### src/rtl/dmem_arbiter.sv
// rtl/dmem_arbiter.sv - round-robin CPU/debug arbiter in front of a single-port data RAM
module dmem_arbiter #(
  parameter int ADDR_W   = 8,
  parameter int DATA_W   = 32,
  parameter int READ_LAT = 1
) (
  input  logic              CLOCK_50,
  input  logic              reset,
  // CPU load/store port
  input  logic              cpu_req,
  input  logic              cpu_we,
  input  logic [ADDR_W-1:0] cpu_addr,
  input  logic [DATA_W-1:0] cpu_wdata,
  output logic              cpu_ack,
  output logic [DATA_W-1:0] cpu_rdata,
  output logic              cpu_stall,
  // debug/loader port
  input  logic              dbg_req,
  input  logic              dbg_we,
  input  logic [ADDR_W-1:0] dbg_addr,
  input  logic [DATA_W-1:0] dbg_wdata,
  output logic              dbg_ack,
  output logic [DATA_W-1:0] dbg_rdata,
  // RAM side
  output logic [ADDR_W-1:0] ram_addr,
  output logic [DATA_W-1:0] ram_data,
  output logic              ram_wren,
  input  logic [DATA_W-1:0] ram_q,
  // status
  output logic              owner,
  output logic              busy
);

  typedef enum logic [1:0] {
    S_IDLE  = 2'd0,
    S_ISSUE = 2'd1,
    S_WAIT  = 2'd2,
    S_ACK   = 2'd3
  } state_t;

  localparam int CNT_W = (READ_LAT > 1) ? $clog2(READ_LAT) : 1;
  localparam logic [CNT_W-1:0] LAST_CNT = CNT_W'(READ_LAT - 1);

  // owner / last_grant encoding: 0 = CPU, 1 = debug
  state_t              state_q, state_d;
  logic                last_grant_q, last_grant_d;
  logic                owner_q, owner_d;
  logic                we_q, we_d;
  logic [CNT_W-1:0]    cnt_q, cnt_d;
  logic [ADDR_W-1:0]   ram_addr_q, ram_addr_d;
  logic [DATA_W-1:0]   ram_data_q, ram_data_d;
  logic                ram_wren_q, ram_wren_d;
  logic                cpu_ack_q, cpu_ack_d;
  logic                dbg_ack_q, dbg_ack_d;
  logic [DATA_W-1:0]   cpu_rdata_q, cpu_rdata_d;
  logic [DATA_W-1:0]   dbg_rdata_q, dbg_rdata_d;
  logic                busy_q, busy_d;

  // Winner selection: a lone requester wins; on a tie the side that did
  // not get the previous grant wins, which makes grants alternate.
  logic                grant_dbg;
  logic                sel_we;
  logic [ADDR_W-1:0]   sel_addr;
  logic [DATA_W-1:0]   sel_wdata;

  assign grant_dbg = dbg_req & (~cpu_req | ~last_grant_q);
  assign sel_we    = grant_dbg ? dbg_we    : cpu_we;
  assign sel_addr  = grant_dbg ? dbg_addr  : cpu_addr;
  assign sel_wdata = grant_dbg ? dbg_wdata : cpu_wdata;

  // Next-state and next-output computation for the transaction FSM
  always_comb begin
    state_d      = state_q;
    last_grant_d = last_grant_q;
    owner_d      = owner_q;
    we_d         = we_q;
    cnt_d        = cnt_q;
    ram_addr_d   = ram_addr_q;
    ram_data_d   = ram_data_q;
    ram_wren_d   = 1'b0;
    cpu_ack_d    = 1'b0;
    dbg_ack_d    = 1'b0;
    cpu_rdata_d  = cpu_rdata_q;
    dbg_rdata_d  = dbg_rdata_q;

    case (state_q)
      S_IDLE: begin
        if (cpu_req | dbg_req) begin
          // The RAM-facing registers double as the latched request so the
          // address reaches the RAM in the very next cycle.
          state_d      = S_ISSUE;
          owner_d      = grant_dbg;
          last_grant_d = grant_dbg;
          we_d         = sel_we;
          ram_addr_d   = sel_addr;
          ram_data_d   = sel_wdata;
          ram_wren_d   = sel_we;
        end
      end

      S_ISSUE: begin
        if (we_q) begin
          state_d   = S_ACK;
          cpu_ack_d = ~owner_q;
          dbg_ack_d = owner_q;
        end else begin
          state_d = S_WAIT;
          cnt_d   = '0;
        end
      end

      S_WAIT: begin
        if (cnt_q == LAST_CNT) begin
          // ram_q becomes valid exactly on the last wait cycle
          state_d = S_ACK;
          if (owner_q) begin
            dbg_rdata_d = ram_q;
            dbg_ack_d   = 1'b1;
          end else begin
            cpu_rdata_d = ram_q;
            cpu_ack_d   = 1'b1;
          end
        end else begin
          cnt_d = cnt_q + CNT_W'(1);
        end
      end

      S_ACK: begin
        state_d = S_IDLE;
      end

      default: begin
        state_d = S_IDLE;
      end
    endcase

    busy_d = (state_d != S_IDLE);
  end

  // State and registered outputs; reset aborts any transaction in flight
  always_ff @(posedge CLOCK_50) begin
    if (reset) begin
      state_q      <= S_IDLE;
      last_grant_q <= 1'b1;
      owner_q      <= 1'b0;
      we_q         <= 1'b0;
      cnt_q        <= '0;
      ram_addr_q   <= '0;
      ram_data_q   <= '0;
      ram_wren_q   <= 1'b0;
      cpu_ack_q    <= 1'b0;
      dbg_ack_q    <= 1'b0;
      cpu_rdata_q  <= '0;
      dbg_rdata_q  <= '0;
      busy_q       <= 1'b0;
    end else begin
      state_q      <= state_d;
      last_grant_q <= last_grant_d;
      owner_q      <= owner_d;
      we_q         <= we_d;
      cnt_q        <= cnt_d;
      ram_addr_q   <= ram_addr_d;
      ram_data_q   <= ram_data_d;
      ram_wren_q   <= ram_wren_d;
      cpu_ack_q    <= cpu_ack_d;
      dbg_ack_q    <= dbg_ack_d;
      cpu_rdata_q  <= cpu_rdata_d;
      dbg_rdata_q  <= dbg_rdata_d;
      busy_q       <= busy_d;
    end
  end

  assign cpu_ack   = cpu_ack_q;
  assign cpu_rdata = cpu_rdata_q;
  assign dbg_ack   = dbg_ack_q;
  assign dbg_rdata = dbg_rdata_q;
  assign ram_addr  = ram_addr_q;
  assign ram_data  = ram_data_q;
  assign ram_wren  = ram_wren_q;
  assign owner     = owner_q;
  assign busy      = busy_q;

  // The PC freezes for as long as a CPU access is outstanding
  assign cpu_stall = cpu_req & ~cpu_ack_q;

endmodule
### config.mk
export PLATFORM = ihp-sg13g2
export DESIGN_NAME = dmem_arbiter
export DESIGN_NICKNAME = d
export VERILOG_FILES = /design/src/rtl/dmem_arbiter.sv
export SDC_FILE = /design/constraint.sdc
export NUM_CORES = 1
export LEC_CHECK = 0
export ABC_CLOCK_PERIOD_IN_PS = 1100
export BUFFER_PORTS_ARGS = -buffer_cell sg13g2_buf_2
export CAP_MARGIN = 25
export CORE_MARGIN = 20
export CORE_UTILIZATION = 52
export DETAILED_ROUTE_END_ITERATION = 10
export MAX_ROUTING_LAYER = Metal4
export PLACE_DENSITY = 0.83
export SYNTH_ARGS = -nofsm -noshare
export SYNTH_HDL_FRONTEND = slang
export SYNTH_SLANG_ARGS = --single-unit
### constraint.sdc
create_clock -name CLOCK_50 -period 1.1 [get_ports CLOCK_50]
set_input_delay 0.055 -clock CLOCK_50 [delete_from_list [all_inputs] [get_ports CLOCK_50]]
set_output_delay 0.055 -clock CLOCK_50 [all_outputs]
set_load 0.02 [all_outputs]
==> impl_metrics.ini, run 1 <==
[critical_path]
ff2ff_path_depth = 5
cp_max_fo = 8
reg2reg_from = state_q[1]$_SDFF_PP0_
worstSetupStartpoint = state_q[1]$_SDFF_PP0_
cp_common_cell = buf_2
critical-path-top-delay-family = buffers and inverters
r2r-end = cpu_rdata[31]$_SDFFE_PP0P_
reg2reg_slack_ps = 50
crit_arrival_ps = 1280
startpoint_type = flop
critPathMaxStageDelay_ps = 220
worst-setup-path-type = flop to flop
critPathBufInv = 2
crit_path_end_kind = flop
cpMaxStageDelayCell = dfrbpq_2
path_cells = nor2b_2, buf_2, buf_2, nand3_1, a21oi_1
cp.required_ps = 1320

[floorplan]
ioPinCount = 228
initial_core_util = 0.535
core_area_sq_um = 20100
dieWidth_um = 184
dieArea_sq_um = 33800
tap_cells = 0
die_h_um = 184
num_rows = 37

[grt]
grt_pass1_wl_mm = 50.8
antenna_found_initial = 0
grt_pass1_vias = 6741
grt_use_total = 0.188
grt_max_degree = 17
grt.overflow.total = 0

[sta]
finalCritPeriodShare = 0.957
drv_slew = 0
worstMarginPinSlew_ps = 206
post-route-min-period_ps = 1050
grt_setup_unrepaired = no
setup_viol = 0
fin_skew_ps = 11.0
max_freq_ghz = 0.950
drv_fanout = 1
timing.setup.tns_ps = 0
relSlewSlack = 0.918
hold_violations = 0

[cells_and_area]
stdcell_area_sq_um = 16500
regArea_sq_um = 5540
drive_above_1_share = 0.288
fin_util = 0.824
nets = 1248
n_fill_cell = 650
syn_to_final_growth_pct = 54.0
multiInputGateArea_sq_um = 3890
n_antenna_cell = 0

[yosys]
synth_cell_types = 26
ys_ff_latch = 113
postSynthCellCount = 619
ys.warnings.count = 1
syn_area_sq_um = 10700
synthTopCellsByArea = dfrbpq_1 52%, a221oi_1 11%, o21ai_1 6.3%
yosysTopAreaCellShare = 0.515
ys_seq_area_frac = 0.515
syn-mean-instance-area_sq_um = 17.4
synth_top_area_cell = dfrbpq_1

[detailed_routing]
viasPerCell = 6.15
drt_iter0_markers = 619
drt-metal2-wl_mm = 17.9
ant_nets = 0
metal4_wirelength_mm = 3.63
post_drt_wl_per_cell_um = 30.7
vias = 7029
drc = 0
wl_metal3_mm = 13.6
firstDrtPassIters = 5
finalWirelength_mm = 35.1

[placement]
dpl_cell_area_sq_um = 13700
globalplace.congestion = 0.749
place_hpwl_mm = 22.1
numPortBuffers = 227

[worst_hold_path]
hold_end = busy$_SDFF_PP0_
min_from = cpu_req
min_path_cells = 3
hp-class = primary input to flop

[clock_tree]
post-cts-setup-buffers = 0
clockRootBuffer = buf_8
cts_tree = built
insertion_delay_ps = 370
htreeDepth = 5
numCtsBuffers = 49
cts.path.max_buffers = 3
numClockSinks = 113
clkTransAtPathRegs_ps = 30

[status]
violations = fanout limit
outcome = finished with violations

[flow_run]
drv_cap = 0

[power]
ir_drop_uv = 20100
power_density_nw_per_um2 = 882
leakage_nw = 395
-- layout make-up --
cell class,count,share of cell area
flip-flops and latches,113,0.335
repair buffers,426,0.269
multi-input cells,383,0.235
clock buffers,49,0.0909
tie cells,113,0.0496
inverters,44,0.0151
clock inverters,15,0.00494
-- cells by family (layout without fill, tap and decap cells) --
logic type	after synthesis	after routing	share of synthesized area
AO/OA/AOI/OAI	228	228	0.234
other	1	113	0.000676
buffers and inverters	122	534	0.122
AND/OR/NAND/NOR	155	155	0.127
flip-flops	113	113	0.515
-- worst reg2reg max path: cells and delay by family, from the launching register on --
kind                   cells  stage delay, ps
buffers and inverters      2             290
flip-flops                 1             220
AND/OR/NAND/NOR            2             280
AO/OA/AOI/OAI              1             130
-- power breakdown --
group          total, mW  internal, mW  switching (mW)
logic               2.23         0.957            1.27
clock network       6.12          4.34            1.77
registers           6.25          6.09           0.160
-- sequential cells by signal, indices dropped and copies added, names as in the netlist --
register,count
busy,1
cpu_ack,1
cpu_rdata,32
dbg_ack,1
dbg_rdata,32
last_grant_q,1
owner,1
ram_addr,8
ram_data,32
ram_wren,1
state_q,2
we_q,1
-- metal layers --
layer   vias to the layer above  track usage  share of wire
Metal5                        -            -              0
Metal4                        0       0.0187           0.10
Metal3                      487        0.180           0.39
Metal2                     3289        0.367           0.51
Metal1                     3253            -              -
-- worst max-delay path by stage --
stage | endpoint | slack [ps] | cells past startpoint
floorplan | dbg_rdata[23]$_SDFFE_PP0P_ | 270 | 5
global placement | ram_data[5]$_SDFFE_PP0P_ | 120 | 5
detailed placement | dbg_rdata[13]$_SDFFE_PP0P_ | 50 | 5
CTS | owner | 20 | 3
global route | owner | 7 | 3
finish | cpu_rdata[31]$_SDFFE_PP0P_ | 50 | 5
-- cells in the final DEF (no fill, tap or decap), types with 4 or more instances in the layout --
| cell type | synthesis | final |
|---|---|---|
| a221oi_1 | 82 | 82 |
| buf_16 | 4 | 16 |
| nand3_1 | 65 | 65 |
| inv_1 | 42 | 57 |
| dlygate4sd3_1 | 0 | 76 |
| and2_1 | 42 | 42 |
| buf_2 | 36 | 255 |
| tiehi | 1 | 113 |
| nand2_1 | 34 | 34 |
| buf_8 | 14 | 44 |
| a21oi_1 | 70 | 70 |
| buf_1 | 17 | 80 |
| o21ai_1 | 75 | 75 |
| buf_4 | 7 | 4 |
| dfrbpq_1 | 113 | 111 |
-- cell usage after synthesis --
master	n
a21o_1	1
a21oi_1	70
a221oi_1	82
and2_1	42
buf_1	17
buf_16	4
buf_2	36
buf_4	7
buf_8	14
dfrbpq_1	113
inv_1	42
inv_4	2
nand2_1	34
nand2b_1	2
nand2b_2	1
nand3_1	65
nand3b_1	2
nor2_1	1
nor2_2	2
nor2b_1	1
nor2b_2	1
nor3_1	2
o21ai_1	75
or2_1	1
or3_1	1
tiehi	1
-- repair_timing --
item                       4_1_cts  5_1_grt
cloned                           0        0
hold buffers                    76        0
setup endpoints to repair        1       26
pin swaps                        0        5
hold endpoints to repair       108        0
resized for setup                1       13
-- metrics by stage --
step           total power, mW  hold WS, ps  setup WS, ps  cells
3_3_place_gp              8.16          235           119   1003
5_1_grt                   15.0         9.89          6.77   1143
6_report                  14.6         14.9          47.4   1143
2_1_floorplan             7.61          164           270    731
3_5_place_dp              8.20          240          47.9   1003
4_1_cts                   14.4         1.58          19.0   1143
Note: power is estimated with default switching activity, not from simulation.
==> run 2: changes to the inputs <==
--- a/config.mk
+++ b/config.mk
@@ -13,6 +13,8 @@
 export DETAILED_ROUTE_END_ITERATION = 10
 export MAX_ROUTING_LAYER = Metal4
 export PLACE_DENSITY = 0.83
+export RECOVER_POWER = 25
+export REMOVE_ABC_BUFFERS = 1
 export SYNTH_ARGS = -nofsm -noshare
 export SYNTH_HDL_FRONTEND = slang
 export SYNTH_SLANG_ARGS = --single-unit
==> impl_metrics.ini, run 2 (synthesis results as in run 1) <==
[status]
outcome = finished with violations
violations = fanout limit

[critical_path]
startpoint_type = flop
path_cells = nand2b_2, buf_2, buf_2, o21ai_1, a21oi_2
cp_common_cell = buf_2
ff2ff_path_depth = 5
crit_path_end_kind = flop
cpMaxStageDelayCell = o21ai_1
worst-setup-path-type = flop to flop
crit_arrival_ps = 1310
cp.required_ps = 1330
worst-path-stages = 5
critPathMaxStageDelay_ps = 240
cp_max_fo = 8
critical-path-top-delay-family = compound AO/OA/AOI/OAI gates
critPathBufInv = 2

[clock_tree]
insertion_delay_ps = 360
numClockSinks = 113
cts.path.max_buffers = 3
clockRootBuffer = buf_8
cts_tree = built
clkTransAtPathRegs_ps = 20
numCtsBuffers = 49
htreeDepth = 5

[detailed_routing]
wl_metal3_mm = 15.7
ant_nets = 0
drt-metal2-wl_mm = 17.0
finalWirelength_mm = 35.6
vias = 7063
metal4_wirelength_mm = 2.93
viasPerCell = 6.11
post_drt_wl_per_cell_um = 30.8
drt_iter0_markers = 737
drc = 0
firstDrtPassIters = 5

[placement]
place_hpwl_mm = 22.6
globalplace.congestion = 0.780
numPortBuffers = 227
dpl_cell_area_sq_um = 13800
dp.cells = 1015

[sta]
max_freq_ghz = 0.930
drv_fanout = 1
hold_violations = 0
timing.setup.tns_ps = 0
hold-worst-slack_ps = 31.0
drv_slew = 0
post-route-min-period_ps = 1080
worstMarginPinSlew_ps = 256
setup_viol = 0
relSlewSlack = 0.898
finalCritPeriodShare = 0.978
fin_skew_ps = 9.07

[cells_and_area]
stdcell_area_sq_um = 16500
fin_util = 0.824
n_antenna_cell = 0
drive_above_1_share = 0.246
multiInputGateArea_sq_um = 3900
regArea_sq_um = 5540
final_common_cell = buf_2
nets = 1261
most-common-layout-cells = 206 x buf_2, 142 x buf_1, 113 x tiehi
post_layout_nonfiller_instances = 1156
n_fill_cell = 704
syn_to_final_growth_pct = 54.1

[floorplan]
ioPinCount = 228
tap_cells = 0
core_area_sq_um = 20100
dieArea_sq_um = 33800
num_rows = 37
initial_core_util = 0.535
die_h_um = 184
dieWidth_um = 184

[power]
power_density_nw_per_um2 = 883
leakage_nw = 380
ir_drop_uv = 21900

[flow_run]
drv_cap = 0

[worst_hold_path]
hp-class = primary input to flop
min_path_cells = 4

[grt]
grt.overflow.total = 0
antenna_found_initial = 0
grt_pass1_vias = 7115
grt_use_total = 0.194
grt_pass1_wl_mm = 53.2
grt_max_degree = 17
-- run 2: through the flow --
step	total power [mW]	setup WS [ps]
after floorplan	7.16	-969
after global routing	15.1	-21.2
final	14.6	24.4
after global placement	8.18	122
after CTS	14.5	42.0
after detailed placement	8.23	80.3
-- run 2: cell type report --
| type | instances | share of cell area |
|---|---|---|
| Sequential cell | 113 | 0.335 |
| Inverter | 44 | 0.0151 |
| Multi-Input combinational cell | 383 | 0.236 |
| Clock inverter | 15 | 0.00493 |
| Clock buffer | 49 | 0.0909 |
| Timing Repair Buffer | 439 | 0.269 |
| Tie cell | 113 | 0.0496 |
-- run 2: timing repair --
action | 4_1_cts | 5_1_grt
cloned | 0 | 0
endpoints found under the hold margin | 106 | 0
setup buffers | 0 | 2
hold buffers | 75 | 0
pin swaps | 0 | 4
resized for setup | 5 | 12
endpoints found under the setup margin | 2 | 15
-- run 2: worst reg2reg max path: stages, from the launching register on --
cell	delay, ps
dfrbpq_2	210
nand2b_2	130
buf_2	110
buf_2	130
o21ai_1	240
a21oi_2	130
-- run 2: routing by layer --
layer	vias up	GRT usage	part of all wire
Metal5	-	-	0
Metal3	440	0.210	0.44
Metal4	0	0.0155	0.082
Metal2	3337	0.353	0.48
Metal1	3286	-	-
-- run 2: final timing paths --
kind                          endpoint                      start  slack, ps
min reg2reg  dbg_rdata[6]$_SDFFE_PP0P_  dbg_rdata[6]$_SDFFE_PP0P_        290
min           ram_data[0]$_SDFFE_PP0P_               dbg_wdata[0]         30
max          cpu_rdata[5]$_SDFFE_PP0P_      state_q[0]$_SDFF_PP0_         20
max reg2reg  cpu_rdata[5]$_SDFFE_PP0P_      state_q[0]$_SDFF_PP0_         20
-- run 2: where the power goes --
group / switching, mW / internal, mW / total, mW
clock: 1.80 / 4.34 / 6.15
combinational: 1.28 / 0.932 / 2.21
sequential: 0.164 / 6.09 / 6.25
total: 3.25 / 11.4 / 14.6
